This design was run with a modified .lib file in place of the original IHP SG13G2 PDK's. Gate delays, capacitances and power were changed (see the excerpt below), so these are not the results of the original IHP SG13G2. The PDK's .lef, .gds and wire RC files are unchanged.

File: src/rtl/truncador_pwm_gen_pkg.sv
// Shared defaults and the saturation-range helper used by the sample datapath.
package truncador_pkg;

  localparam int DEF_W_IN     = 28;
  localparam int DEF_LSB_DROP = 4;
  localparam int DEF_N_OUT    = 11;
  localparam int DEF_ROUND    = 0;
  localparam int DEF_W_SATCNT = 8;

  localparam int PERIOD   = 2**DEF_N_OUT - 1;
  localparam int MID_CODE = 2**(DEF_N_OUT - 1);

  typedef struct packed {
    logic pos;
    logic neg;
  } sat_flags_t;

  // v is the sign-extended (and optionally rounded) sample; the kept field fits
  // iff everything from its sign bit upward is a pure sign extension.
  function automatic sat_flags_t sat_trunc(input logic [63:0] v, input int lsb_drop,
                                           input int n_out);
    sat_flags_t r;
    logic [63:0] hi;
    hi = $signed(v) >>> (lsb_drop + n_out - 1);
    r  = '0;
    if (hi != '0 && hi != '1) begin
      if (v[63]) r.neg = 1'b1;
      else       r.pos = 1'b1;
    end
    return r;
  endfunction

endpackage

File: src/rtl/truncador_pwm_gen_pwm_core.sv
// PWM counter with shadow-to-active duty transfer only at period wrap or while disabled.
module pwm_core
  import truncador_pkg::*;
#(
  parameter int N_OUT = DEF_N_OUT
) (
  input  logic             clk,
  input  logic             reset,
  input  logic             enable,
  input  logic [N_OUT-1:0] shadow_duty,
  output logic             pwm_out,
  output logic             period_start
);

  localparam logic [N_OUT-1:0] CNT_MAX = {{(N_OUT-1){1'b1}}, 1'b0};
  localparam logic [N_OUT-1:0] MID     = {1'b1, {(N_OUT-1){1'b0}}};

  logic [N_OUT-1:0] cnt;
  logic [N_OUT-1:0] active_duty;

  // pwm_out and period_start are registered from the same cnt, so they stay aligned.
  always_ff @(posedge clk) begin
    if (reset) begin
      cnt          <= '0;
      active_duty  <= MID;
      pwm_out      <= 1'b0;
      period_start <= 1'b0;
    end else if (!enable) begin
      cnt          <= '0;
      active_duty  <= shadow_duty;
      pwm_out      <= 1'b0;
      period_start <= 1'b0;
    end else begin
      pwm_out      <= (cnt < active_duty);
      period_start <= (cnt == '0);
      if (cnt == CNT_MAX) begin
        cnt         <= '0;
        active_duty <= shadow_duty;
      end else begin
        cnt <= cnt + 1'b1;
      end
    end
  end

endmodule

File: src/rtl/truncador_pwm_gen.sv
// Sample capture, truncate/round + saturate to offset-binary duty, statistics, PWM.
module truncador_pwm_gen
  import truncador_pkg::*;
#(
  parameter int W_IN     = DEF_W_IN,
  parameter int LSB_DROP = DEF_LSB_DROP,
  parameter int N_OUT    = DEF_N_OUT,
  parameter int ROUND    = DEF_ROUND,
  parameter int W_SATCNT = DEF_W_SATCNT
) (
  input  logic                clk,
  input  logic                reset,
  input  logic                CS,
  input  logic [W_IN-1:0]     Dato_In,
  input  logic                enable,
  input  logic                clr_sat,
  output logic [N_OUT-1:0]    Dato_Out,
  output logic                dato_valid,
  output logic                sat_pos,
  output logic                sat_neg,
  output logic [W_SATCNT-1:0] sat_count,
  output logic                pwm_out,
  output logic                period_start
);

  localparam logic [N_OUT-1:0] MID = {1'b1, {(N_OUT-1){1'b0}}};

  logic             cs_s1, cs_s2, strobe, cap_v;
  logic [W_IN-1:0]  data_r;
  logic [63:0]      v_ext;
  sat_flags_t       flags;
  logic [N_OUT-1:0] code_w;

  assign strobe = cs_s1 & ~cs_s2;

  // 64-bit working width: the rounding add can never wrap.
  always_comb begin
    v_ext = {{(64-W_IN){data_r[W_IN-1]}}, data_r};
    if (ROUND != 0 && LSB_DROP > 0) v_ext = v_ext + (64'd1 << (LSB_DROP - 1));
    flags = sat_trunc(v_ext, LSB_DROP, N_OUT);
    if (flags.pos)      code_w = '1;
    else if (flags.neg) code_w = '0;
    else                code_w = {~v_ext[LSB_DROP+N_OUT-1], v_ext[LSB_DROP+N_OUT-2:LSB_DROP]};
  end

  always_ff @(posedge clk) begin
    if (reset) begin
      cs_s1      <= 1'b0;
      cs_s2      <= 1'b0;
      cap_v      <= 1'b0;
      data_r     <= '0;
      Dato_Out   <= MID;
      dato_valid <= 1'b0;
      sat_pos    <= 1'b0;
      sat_neg    <= 1'b0;
      sat_count  <= '0;
    end else begin
      cs_s1      <= CS;
      cs_s2      <= cs_s1;
      cap_v      <= strobe;
      dato_valid <= cap_v;
      if (strobe) data_r <= Dato_In;
      if (cap_v) begin
        Dato_Out <= code_w;
        sat_pos  <= flags.pos;
        sat_neg  <= flags.neg;
      end
      if (clr_sat)
        sat_count <= '0;
      else if (cap_v && (flags.pos || flags.neg) && sat_count != '1)
        sat_count <= sat_count + 1'b1;
    end
  end

  // Dato_Out doubles as the shadow duty register feeding the PWM.
  pwm_core #(.N_OUT(N_OUT)) u_pwm (
    .clk          (clk),
    .reset        (reset),
    .enable       (enable),
    .shadow_duty  (Dato_Out),
    .pwm_out      (pwm_out),
    .period_start (period_start)
  );

endmodule

File: config.mk
export PLATFORM = ihp-sg13g2
export DESIGN_NAME = truncador_pwm_gen
export DESIGN_NICKNAME = d
export VERILOG_FILES = /design/src/rtl/truncador_pwm_gen_pkg.sv /design/src/rtl/truncador_pwm_gen_pwm_core.sv /design/src/rtl/truncador_pwm_gen.sv
export SDC_FILE = /design/constraint.sdc
export NUM_CORES = 1
export LEC_CHECK = 0
export BUFFER_PORTS_ARGS = -buffer_cell sg13g2_buf_2
export CAP_MARGIN = 25
export CORE_UTILIZATION = 57
export DETAILED_ROUTE_END_ITERATION = 10
export LIB_FILES = /design/modified/sg13g2_stdcell_typ_1p20V_25C.lib
export PLACE_DENSITY = 0.9
export SLEW_MARGIN = 15
export SYNTH_ARGS = -nofsm -noshare
export SYNTH_HDL_FRONTEND = slang
export SYNTH_HIERARCHICAL = 1
export SYNTH_SLANG_ARGS = --single-unit
export TNS_END_PERCENT = 100
File: constraint.sdc
create_clock -name clk -period 1.2 [get_ports clk]
set_clock_uncertainty 0.15 [all_clocks]
set_input_delay 0.3 -clock clk [delete_from_list [all_inputs] [get_ports clk]]
set_output_delay 0.3 -clock clk [all_outputs]
set_load 0.005 [all_outputs]
File: ihp-sg13g2_excerpts/config.mk
# Excerpt of ihp-sg13g2/config.mk
# The design's config.mk overrides what is set with ?=.
export DONT_USE_CELLS += \
sg13g2_lgcp_1 \
sg13g2_sighold \
sg13g2_slgcp_1 \
sg13g2_dfrbp_2
export CORE_MARGIN ?= 17.5
export PLACE_DENSITY ?= 0.65
export MIN_ROUTING_LAYER    ?= Metal2
export MAX_ROUTING_LAYER    ?= Metal5
File: ihp-sg13g2_excerpts/tech.lef
# Excerpt of ihp-sg13g2/lef/sg13g2_tech.lef
LAYER Metal2
  TYPE ROUTING ;
  DIRECTION VERTICAL ;
  PITCH 0.48 ;
  WIDTH 0.20 ;
END Metal2
LAYER Metal3
  TYPE ROUTING ;
  DIRECTION HORIZONTAL ;
  PITCH 0.42 ;
  WIDTH 0.20 ;
END Metal3
LAYER Metal4
  TYPE ROUTING ;
  DIRECTION VERTICAL ;
  PITCH 0.48 ;
  WIDTH 0.20 ;
END Metal4
LAYER Metal5
  TYPE ROUTING ;
  DIRECTION HORIZONTAL ;
  PITCH 0.42 ;
  WIDTH 0.20 ;
END Metal5
# Excerpt of ihp-sg13g2/lef/sg13g2_stdcell.lef
SITE CoreSite
  CLASS CORE ;
  SIZE 0.48 BY 3.78 ;
END CoreSite
File: ihp-sg13g2_excerpts/setRC.tcl
# Excerpt of ihp-sg13g2/setRC.tcl
# Resistance in kohm and capacitance in pF, per um of wire. Final timing uses extracted values instead.
set_layer_rc -layer Metal2 -resistance 2.53519E-03 -capacitance 1.69121E-04
set_layer_rc -layer Metal3 -resistance 1.54329E-03 -capacitance 1.82832E-04
set_layer_rc -layer Metal4 -resistance 6.31424E-04 -capacitance 1.66454E-04
set_layer_rc -layer Metal5 -resistance 6.84051E-04 -capacitance 8.57431E-05
set_wire_rc -signal -resistance 2.07259E-03 -capacitance 1.73072E-04
set_wire_rc -clock -resistance 2.48603E-03 -capacitance 1.44812E-04
File: ihp-sg13g2_excerpts/modified/cells.lib
/* Modified .lib (not the original IHP SG13G2 values) */
/* Excerpt of the modified library that the flow read. Cells: for some kinds of gate, the type with
   the most total area after synthesis. It also covers part of the worst setup path after layout.
   Delay tables are given for some arcs of that path, cut to the rows and columns near its slews and
   loads. The other tables are samples, cut to their first index points. Other cells, attributes and
   tables are omitted. */
/* /design/modified/sg13g2_stdcell_typ_1p20V_25C.lib (modified) */
library (sg13g2_stdcell_typ_1p20V_25C) {
  delay_model : table_lookup;
  capacitive_load_unit (1,pf);
  leakage_power_unit : "1pW";
  time_unit : "1ns";
  voltage_unit : "1V";
  nom_voltage : 1.2;
  power_lut_template (POWER_7x7ds1) {
    variable_1 : input_transition_time;
    variable_2 : total_output_net_capacitance;
  }
  lu_table_template (TIMING_DELAY_7x7ds1) {
    variable_1 : input_net_transition;
    variable_2 : total_output_net_capacitance;
  }
  power_lut_template (passive_POWER_7x1ds1) {
    variable_1 : input_transition_time;
  }
  cell (sg13g2_a21oi_1) {
    area : 9.072;
    cell_leakage_power : 59.528;
    pin (Y) {
      direction : "output";
      function : "!((A1*A2)+B1)";
      timing () {
        related_pin : "A1";
        timing_sense : negative_unate;
        timing_type : combinational;
        cell_rise (TIMING_DELAY_7x7ds1) {
          index_1 ("0.0186, 0.0966");
          index_2 ("0.001, 0.0234");
          values ( \
            "0.0417501, 0.159046", \
            "0.0646565, 0.187934" \
          );
        }
      }
      internal_power () {
        related_pin : "B1";
        rise_power (POWER_7x7ds1) {
          index_1 ("0.0186, 0.0966, 0.174");
          index_2 ("0.001, 0.0234, 0.039");
          values ( \
            "0.0034615, 0.00415215, 0.00408844", \
            "0.00336975, 0.00376802, 0.00384215", \
            "0.00360745, 0.00364986, 0.0037417" \
          );
        }
      }
    }
    pin (A1) {
      direction : "input";
      capacitance : 0.002381;
    }
    pin (A2) {
      direction : "input";
      capacitance : 0.0024091;
    }
    pin (B1) {
      direction : "input";
      capacitance : 0.00227385;
    }
  }
  cell (sg13g2_and4_1) {
    area : 14.5152;
    cell_leakage_power : 113.932;
    pin (X) {
      direction : "output";
      function : "(A*B*C*D)";
      timing () {
        related_pin : "A";
        timing_sense : positive_unate;
        timing_type : combinational;
        cell_rise (TIMING_DELAY_7x7ds1) {
          index_1 ("0.0186, 0.0966, 0.174");
          index_2 ("0.001, 0.0234, 0.039");
          values ( \
            "0.0739589, 0.127823, 0.157442", \
            "0.093509, 0.147818, 0.177385", \
            "0.109476, 0.164382, 0.194145" \
          );
        }
      }
    }
    pin (A) {
      direction : "input";
      capacitance : 0.00220389;
    }
    pin (B) {
      direction : "input";
      capacitance : 0.00232108;
    }
    pin (C) {
      direction : "input";
      capacitance : 0.00231681;
    }
    pin (D) {
      direction : "input";
      capacitance : 0.00232421;
    }
  }
  cell (sg13g2_buf_1) {
    area : 7.2576;
    cell_leakage_power : 102.595;
    pin (X) {
      direction : "output";
      function : "A";
    }
    pin (A) {
      direction : "input";
      capacitance : 0.00199178;
    }
  }
  cell (sg13g2_buf_2) {
    area : 9.072;
    pin (X) {
      direction : "output";
      function : "A";
      timing () {
        related_pin : "A";
        timing_sense : positive_unate;
        timing_type : combinational;
        cell_rise (TIMING_DELAY_7x7ds1) {
          index_1 ("0.0186, 0.0966, 0.174");
          index_2 ("0.001, 0.0468");
          values ( \
            "0.0571897, 0.128726", \
            "0.0953786, 0.168017", \
            "0.120088, 0.194238" \
          );
        }
      }
    }
    pin (A) {
      direction : "input";
      capacitance : 0.00230495;
    }
  }
  cell (sg13g2_dfrbpq_1) {
    area : 48.9888;
    cell_leakage_power : 423.728;
    pin (Q) {
      direction : "output";
      function : "IQ";
      timing () {
        related_pin : "CLK";
        timing_sense : non_unate;
        timing_type : rising_edge;
        cell_rise (TIMING_DELAY_7x7ds1) {
          index_1 ("0.0186, 0.0966");
          index_2 ("0.0234, 0.039");
          values ( \
            "0.225987, 0.270169", \
            "0.264896, 0.309197" \
          );
        }
      }
    }
    pin (CLK) {
      direction : "input";
      capacitance : 0.0026035;
      internal_power () {
        rise_power (passive_POWER_7x1ds1) {
          index_1 ("0.0186, 0.0966, 0.174");
          values ( \
            "0.013698, 0.013219, 0.0132518" \
          );
        }
      }
    }
    pin (D) {
      direction : "input";
      capacitance : 0.00133444;
    }
    pin (RESET_B) {
      direction : "input";
      capacitance : 0.00478146;
    }
    ff (IQ,IQN) {
      clear : "RESET_B'";
      clocked_on : "CLK";
      next_state : "D";
    }
  }
  cell (sg13g2_inv_1) {
    area : 5.4432;
    cell_leakage_power : 28.9815;
    pin (Y) {
      direction : "output";
      function : "!(A)";
      timing () {
        related_pin : "A";
        timing_sense : negative_unate;
        timing_type : combinational;
        cell_rise (TIMING_DELAY_7x7ds1) {
          index_1 ("0.0186, 0.0966");
          index_2 ("0.001, 0.0234, 0.039");
          values ( \
            "0.0152179, 0.0628237, 0.0948214", \
            "0.0294767, 0.0942605, 0.127533" \
          );
        }
      }
    }
    pin (A) {
      direction : "input";
      capacitance : 0.00252336;
    }
  }
  cell (sg13g2_mux2_1) {
    area : 18.144;
    cell_leakage_power : 145.34;
    pin (X) {
      direction : "output";
      function : "(!S*A0)+(S*A1)";
      timing () {
        related_pin : "A0";
        timing_sense : positive_unate;
        timing_type : combinational;
        cell_rise (TIMING_DELAY_7x7ds1) {
          index_1 ("0.0186, 0.0966, 0.174");
          index_2 ("0.001, 0.0234");
          values ( \
            "0.0754296, 0.142855", \
            "0.109336, 0.177079", \
            "0.13241, 0.201005" \
          );
        }
      }
    }
    pin (A0) {
      direction : "input";
      capacitance : 0.00197419;
    }
    pin (A1) {
      direction : "input";
      capacitance : 0.00204807;
    }
    pin (S) {
      direction : "input";
      capacitance : 0.00358572;
    }
  }
  cell (sg13g2_nand2_1) {
    area : 7.2576;
    cell_leakage_power : 46.31;
    pin (Y) {
      direction : "output";
      function : "!(A*B)";
      timing () {
        related_pin : "A";
        timing_sense : negative_unate;
        timing_type : combinational;
        cell_rise (TIMING_DELAY_7x7ds1) {
          index_1 ("0.0186, 0.0966, 0.174");
          index_2 ("0.001, 0.0234, 0.039");
          values ( \
            "0.0145395, 0.0555906, 0.0832614", \
            "0.0279716, 0.0828883, 0.111546", \
            "0.0346748, 0.104517, 0.136598" \
          );
        }
      }
      internal_power () {
        related_pin : "B";
        rise_power (POWER_7x7ds1) {
          index_1 ("0.0186, 0.0966, 0.174");
          index_2 ("0.001, 0.0234");
          values ( \
            "0.00234014, 0.00251714", \
            "0.00215713, 0.00235383", \
            "0.0022967, 0.00227985" \
          );
        }
      }
    }
    pin (A) {
      direction : "input";
      capacitance : 0.00265506;
    }
    pin (B) {
      direction : "input";
      capacitance : 0.00273987;
    }
  }
  cell (sg13g2_nor2_1) {
    area : 7.2576;
    cell_leakage_power : 56.388;
    pin (Y) {
      direction : "output";
      function : "!(A+B)";
      timing () {
        related_pin : "A";
        timing_sense : negative_unate;
        timing_type : combinational;
        cell_rise (TIMING_DELAY_7x7ds1) {
          index_1 ("0.0186, 0.0966");
          index_2 ("0.001, 0.0234");
          values ( \
            "0.0251687, 0.10375", \
            "0.0393664, 0.122424" \
          );
        }
      }
    }
    pin (A) {
      direction : "input";
      capacitance : 0.00234132;
    }
    pin (B) {
      direction : "input";
      capacitance : 0.00224768;
    }
  }
  cell (sg13g2_o21ai_1) {
    area : 9.072;
    cell_leakage_power : 117.775;
    pin (Y) {
      direction : "output";
      function : "!((A1+A2)*B1)";
      timing () {
        related_pin : "A1";
        timing_sense : negative_unate;
        timing_type : combinational;
        cell_rise (TIMING_DELAY_7x7ds1) {
          index_1 ("0.0186, 0.0966, 0.174");
          index_2 ("0.001, 0.0234, 0.039");
          values ( \
            "0.0394365, 0.13194, 0.195281", \
            "0.0562555, 0.151059, 0.214566", \
            "0.0671916, 0.167421, 0.231161" \
          );
        }
      }
    }
    pin (A1) {
      direction : "input";
      capacitance : 0.00262981;
    }
    pin (A2) {
      direction : "input";
      capacitance : 0.00260567;
    }
    pin (B1) {
      direction : "input";
      capacitance : 0.00250351;
    }
  }
  cell (sg13g2_or2_1) {
    area : 9.072;
    cell_leakage_power : 52.8517;
    pin (X) {
      direction : "output";
      function : "(A+B)";
      timing () {
        related_pin : "A";
        timing_sense : positive_unate;
        timing_type : combinational;
        cell_rise (TIMING_DELAY_7x7ds1) {
          index_1 ("0.0186, 0.0966, 0.174");
          index_2 ("0.001, 0.0234, 0.039");
          values ( \
            "0.0310017, 0.0672876, 0.0911757", \
            "0.0514417, 0.0880154, 0.111933", \
            "0.0646234, 0.101675, 0.12557" \
          );
        }
      }
    }
    pin (A) {
      direction : "input";
      capacitance : 0.00180219;
    }
    pin (B) {
      direction : "input";
      capacitance : 0.0016769;
    }
  }
  cell (sg13g2_tiehi) {
    area : 7.2576;
    cell_leakage_power : 26.1297;
    pin (L_HI) {
      direction : "output";
      function : "1";
    }
  }
  cell (sg13g2_xnor2_1) {
    area : 14.5152;
    cell_leakage_power : 153.866;
    pin (Y) {
      direction : "output";
      function : "!(A^B)";
      timing () {
        related_pin : "A";
        timing_sense : non_unate;
        timing_type : combinational;
        cell_rise (TIMING_DELAY_7x7ds1) {
          index_1 ("0.0186, 0.0966, 0.174");
          index_2 ("0.001, 0.0234, 0.039");
          values ( \
            "0.0364454, 0.124898, 0.185152", \
            "0.0548983, 0.146451, 0.206949", \
            "0.0663616, 0.165066, 0.226087" \
          );
        }
      }
    }
    pin (A) {
      direction : "input";
      capacitance : 0.00505961;
    }
    pin (B) {
      direction : "input";
      capacitance : 0.00457948;
    }
  }
}
(results with the modified .lib)
Yosys cells after proc, flatten, opt, wreduce, memory -nomap -nowiden
Cells that the tools add are included.
- bits in registers: 77
- input bits: 33
- output and inout port bits: 24
- word-level logic and storage cells: 40
- add/sub/neg operators: 2
- $lt $le $gt $ge: 1
- equality and inequality tests: 4
- mux-type cells: 7
- bitwise logic cells: 4
- reductions and logical operators: 9
- operators with widths (cell ; number):
    inequality test 64 bit, second input constant ; 1
    nonzero test 64 bit ; 1
    two-way mux 11 bit ; 4
    adder 11 x 1 -> 11 bit, second input constant ; 1
    equality test 11 bit, second input constant ; 1
    logical NOT 11 bit ; 1
    < comparator 11 bit ; 1
    adder 8 x 1 -> 8 bit, second input constant ; 1
    inequality test 8 bit, second input constant ; 1
    OR reduction 2 bit ; 2
    logical AND 1 bit ; 3
    NOT 1 bit ; 3
    OR reduction 3 bit ; 1
    two-way mux 1 bit ; 2
    two-way mux 2 bit ; 1
    inequality test 2 x 1 -> 1 bit, second input constant ; 1
    bitwise AND 1 bit ; 1
    logical OR 1 bit ; 1

Logic depth before layout (Yosys ltp)
- word-level depth: 6
- gate-level depth with buffers: 7
- mapped depth without buffers: 5

By module
Netlist, hierarchy kept.
- by module, submodules not included (module ; instances ; cells an instance ; area an instance (sq um) ; seq. area each (sq um)):
    truncador_pwm_gen ; 1 ; 234 ; 4133.2 ; 2400.5
    pwm_core ; 1 ; 146 ; 2373.2 ; 1175.7

Worst setup path before layout
Ideal clock, no wire load.
- kind: register to register
- start: register data_r[26]
- end: register Dato_Out[4]
- library setup time: 0.122 ns
- arrival time: 0.665 ns
- required time: 0.928 ns
- setup slack: 0.264 ns
- stages on the path, launching flop included: 8
- path buffers: 2
- period minus slack after synthesis: 0.936 ns
- cells stage by stage: dfrbpq_1 nor4_1 and4_1 buf_4 or2_2 buf_8 a21oi_2 nor3_2
- cells in the longest elaborated chain, start to end: 5
- elaborated cells on any way between the ends: 6
- classes of those cells: eq/ne: 1; mux: 3; reduce/logical: 2
- ends and longest elaborated chain (element ; line ; text):
    start: declaration ; truncador_pwm_gen.sv:29 ; logic [W_IN-1:0] data_r;
    start signal: assignment ; truncador_pwm_gen.sv:62 ; if (strobe) data_r <= Dato_In;
    inequality test 64 bit / nonzero test 64 bit (equally long branches) ; truncador_pwm_gen_pkg.sv:26 ; if (hi != '0 && hi != '1) begin
    logical AND 1 bit * ; truncador_pwm_gen_pkg.sv:26 ;
    two-way mux 2 bit * ; truncador_pwm_gen_pkg.sv:26 ;
    two-way mux 11 bit ; truncador_pwm_gen.sv:42 ; else if (flags.neg) code_w = '0;
    two-way mux 11 bit * ; truncador_pwm_gen.sv:41 ; if (flags.pos) code_w = '1;
    end signal: assignment ; truncador_pwm_gen.sv:64 ; Dato_Out <= code_w;
    end: declaration ; truncador_pwm_gen.sv:17 ; output logic [N_OUT-1:0] Dato_Out,
Mark *: on every way between the ends. The rest lies on a longest branch, timed or not.
A chain may end at the register's enable or synchronous reset.

Worst setup path in the final report
- start: register sat_count[0]
- end: output port sat_count[0]
- RTL lines (element ; line ; text):
    start: declaration ; truncador_pwm_gen.sv:21 ; output logic [W_SATCNT-1:0] sat_count,
    start signal: assignment ; truncador_pwm_gen.sv:71 ; sat_count <= sat_count + 1'b1;
No word-level cell between the ends.

Use of the excerpt's cells after synthesis
- cells by type (cell type ; number ; total area (sq um)):
    dfrbpq_1 ; 73 ; 3576.2
    nand2_1 ; 65 ; 471.7
    a21oi_1 ; 43 ; 390.1
    nor2_1 ; 36 ; 261.3
    o21ai_1 ; 18 ; 163.3
    xnor2_1 ; 9 ; 130.6
    buf_1 ; 13 ; 94.3
    and4_1 ; 5 ; 72.6
    inv_1 ; 12 ; 65.3
    mux2_1 ; 2 ; 36.3
    buf_2 ; 2 ; 18.1
    or2_1 ; 2 ; 18.1
    tiehi ; 2 ; 14.5
    types not in the excerpt (18) ; 98 ; 1193.8
    total ; 380 ; 6506.4

Cell delays on the worst setup path of the routed design
Loads are pin plus wire capacitance. Wire resistance can move a delay away from a plain table lookup.
- kind: register to output
- launch clock arrival: 0.3254 ns
- arc by arc (cell type ; timing arc ; edges ; wire delay to the input (ns) ; input slew (ns) ; output load (pF) ; cell delay (ns)):
    dfrbpq_1 ; CLK to Q ; rise to rise ; 0.0000 ; 0.0341 ; 0.0277 ; 0.2456
    buf_2 ; A to X ; rise to rise ; 0.0006 ; 0.1206 ; 0.0088 ; 0.1154
- arrival time: 0.6871 ns
- required time: 0.7500 ns
- setup slack: 0.0629 ns

(results with the modified .lib)
==> results.yml <==
setup_path:
  crit_chain: "buf_2"
  path_max_fanout: 6
  worst_setup_path_start_kind: "flip-flop"
  cpPeakStageDelay_ns: 0.25
  worstPathArrival_ns: 0.69
  critPathKind: "reg2out"
  crit_required_ns: 0.75
  crit_family: "flip-flops"
  crit_path_end_kind: "output port"
  cp_slowest_cell: "dfrbpq_1"
  cp.buffers_inverters: 1
sta:
  tightestPinTransition_ns: 0.190
  fin_tns_setup_ns: 0
  period_minus_slack_ns: 1.14
  max_slew_margin_pct: 92.4
  hold_viol: 0
  rsz0062_at_grt: "false"
  max_freq_mhz: 879
  hold_slack_ns: 0.0278
  drv_fanout: 1
  slew_viol_final: 0
  finalCritPeriodShare_pct: 94.8
  setup_viol: 0
place:
  place_inst: 512
  dp_hpwl_um: 8720
  numPortBuffers: 52
  place.gp.congestion: 0.505
  post_dp_cell_area_mm2: 0.00749
power:
  powerDensity_mw_per_mm2: 793
  leakage_uw: 0.130
  ir_drop_mv: 7.21
  fin_total_pwr_uw: 6620
cts:
  cts_buffers: 17
  cts_resized: 0
  htreeDepth: 4
  clkTransAtPathRegs_ns: 0.03
  clk_latency_ns: 0.33
  cts_tree: "done"
  cts_root_buffer: "buf_4"
  clock_sinks: 73
  clockBufferDepth: 2
  cts_setup_buffers: 0
  hold_buffers: 26
die:
  die_h_um: 142
  fp.dieW_um: 142
  ios: 57
  taps: 0
  core_area_mm2: 0.0109
  die_area_mm2: 0.0201
  start_util_pct: 59.8
  fp-row-count: 27
layout:
  stdcell_area_mm2: 0.00834
  diodes: 0
  num-nets-final: 590
  drive_above_1_share_pct: 16.5
  syn2layout_area_growth_pct: 28.2
  nFillCells: 461
  instances_no_fill: 562
job:
  cap_viol_max_count: 0
route:
  final_antenna_net_count: 0
  dr.first_iter.drc_count: 328
  routed.top_layer: "Metal4"
  wl_metal4_um: 727
  routedWlPerCell_um: 21.9
  dr.pass1.iters: 4
  drc: 0
  vias: 3105
  drt_wl_total_um: 12300
  avgViaCountPerCell: 5.52
  wl_metal3_um: 4290
  wl_metal2_um: 7290
logic_synthesis:
  ys_types: 31
  postSynthCellCount: 380
  synth_top_flop_cell: "dfrbpq_1"
  synth-seq-cells: 73
  yosysSeqAreaShare_pct: 55.0
  syn_area_mm2: 0.00651
  syn_avg_cell_area_um2: 17.1
  synth_warnings: 4
run_status:
  violations: "max-fanout violations"
  status: "complete, but fails checks"
grt:
  grt_pass1_vias: 3112
  antenna_found_initial: 0
  globalRouteOverflowTotal: 0
  grt_pass1_wl_um: 20000
  grt_max_degree: 17
  track_usage_pct: 8.93
min_path:
  hp-class: "in2reg"
[cells in the final DEF, fill, tap and decap left out, drive strengths merged]
| cell | count |
|---|---|
| a21o | 2 |
| a21oi | 51 |
| a221oi | 2 |
| a22oi | 2 |
| and2 | 3 |
| and3 | 2 |
| and4 | 5 |
| buf | 101 |
| dfrbpq | 73 |
| dlygate4sd3 | 26 |
| inv | 19 |
| mux2 | 2 |
| nand2 | 65 |
| nand2b | 9 |
| nand3 | 9 |
| nand4 | 8 |
| nor2 | 36 |
| nor2b | 12 |
| nor3 | 13 |
| nor4 | 13 |
| o21ai | 18 |
| or2 | 3 |
| tiehi | 73 |
| xnor2 | 9 |
| xor2 | 6 |
[state kept, by name, indices dropped and copies added, names as in the netlist]
name	count
u_pwm/pwm_out	1
dato_valid	1
data_r	24
Dato_Out	11
sat_count	8
sat_pos	1
u_pwm/cnt	11
cs_s1	1
sat_neg	1
cap_v	1
u_pwm/period_start	1
u_pwm/active_duty	11
cs_s2	1
[cells by family (layout without fill, tap and decap cells)]
family	Yosys count	in the layout	share of synthesized area [%]
XOR/XNOR	15	15	3.35
AND/OR/NAND/NOR	178	178	24.4
other	2	73	0.223
buffers and inverters	35	146	5.08
AO/OA/AOI/OAI	75	75	11.5
multiplexers	2	2	0.558
flip-flops	73	73	55.0
[synth_stat cells (8+ instances only)]
cell type,count,area [um2]
a21oi_2,8,116
nor2_1,36,261
o21ai_1,18,163
nor4_1,11,120
nand2b_1,9,81.6
nand3_1,9,81.6
buf_1,13,94.3
a21oi_1,43,390
inv_1,12,65.3
nand2_1,65,472
nor2b_1,12,109
xnor2_1,9,131
nor3_2,8,131
dfrbpq_1,73,3580
nand4_1,8,87.1
[stage by stage]
stage          worst slack [ns]  util, %
4_1_cts                  0.0486     76.7
6_report                 0.0629     76.7
5_1_grt                 0.00230     76.7
2_1_floorplan             0.264        -
3_3_place_gp              0.153     68.9
3_5_place_dp              0.124     68.9
[routing by layer]
metal / vias to the layer above / track usage [%]
Metal1: 1634 / -
Metal2: 1339 / 26.3
Metal3: 132 / 11.1
Metal4: 0 / 0.115
Metal5: - / 0
[final timing paths]
kind                              end  depth (start not counted)  slack (ns)                       from
max                      sat_count[0]                          1        0.06  sat_count[0]$_SDFFE_PP0P_
max reg2reg  Dato_Out[4]$_SDFFE_PP0P_                          6        0.12    data_r[14]$_SDFFE_PP0P_
min          u_pwm/pwm_out$_SDFF_PP0_                          3        0.03                     enable
min reg2reg          cap_v$_SDFF_PP0_                          1        0.10           cs_s2$_SDFF_PP0_
[layout make-up]
cell class,count,area [um2],area share (%)
clock buffer,17,392,4.70
clock inverter,7,38.1,0.457
inverter,12,65.3,0.783
multi-input combinational,270,2590,31.0
sequential,73,3580,42.9
tie,73,530,6.35
timing repair buffer,110,1160,13.9
[where the power goes]
| part | total, uW | switching, uW | internal, uW |
|---|---|---|---|
| combinational | 378 | 168 | 210 |
| clock | 2020 | 619 | 1400 |
| sequential | 4220 | 34.8 | 4190 |
Note: power is estimated with default switching activity, not from simulation.
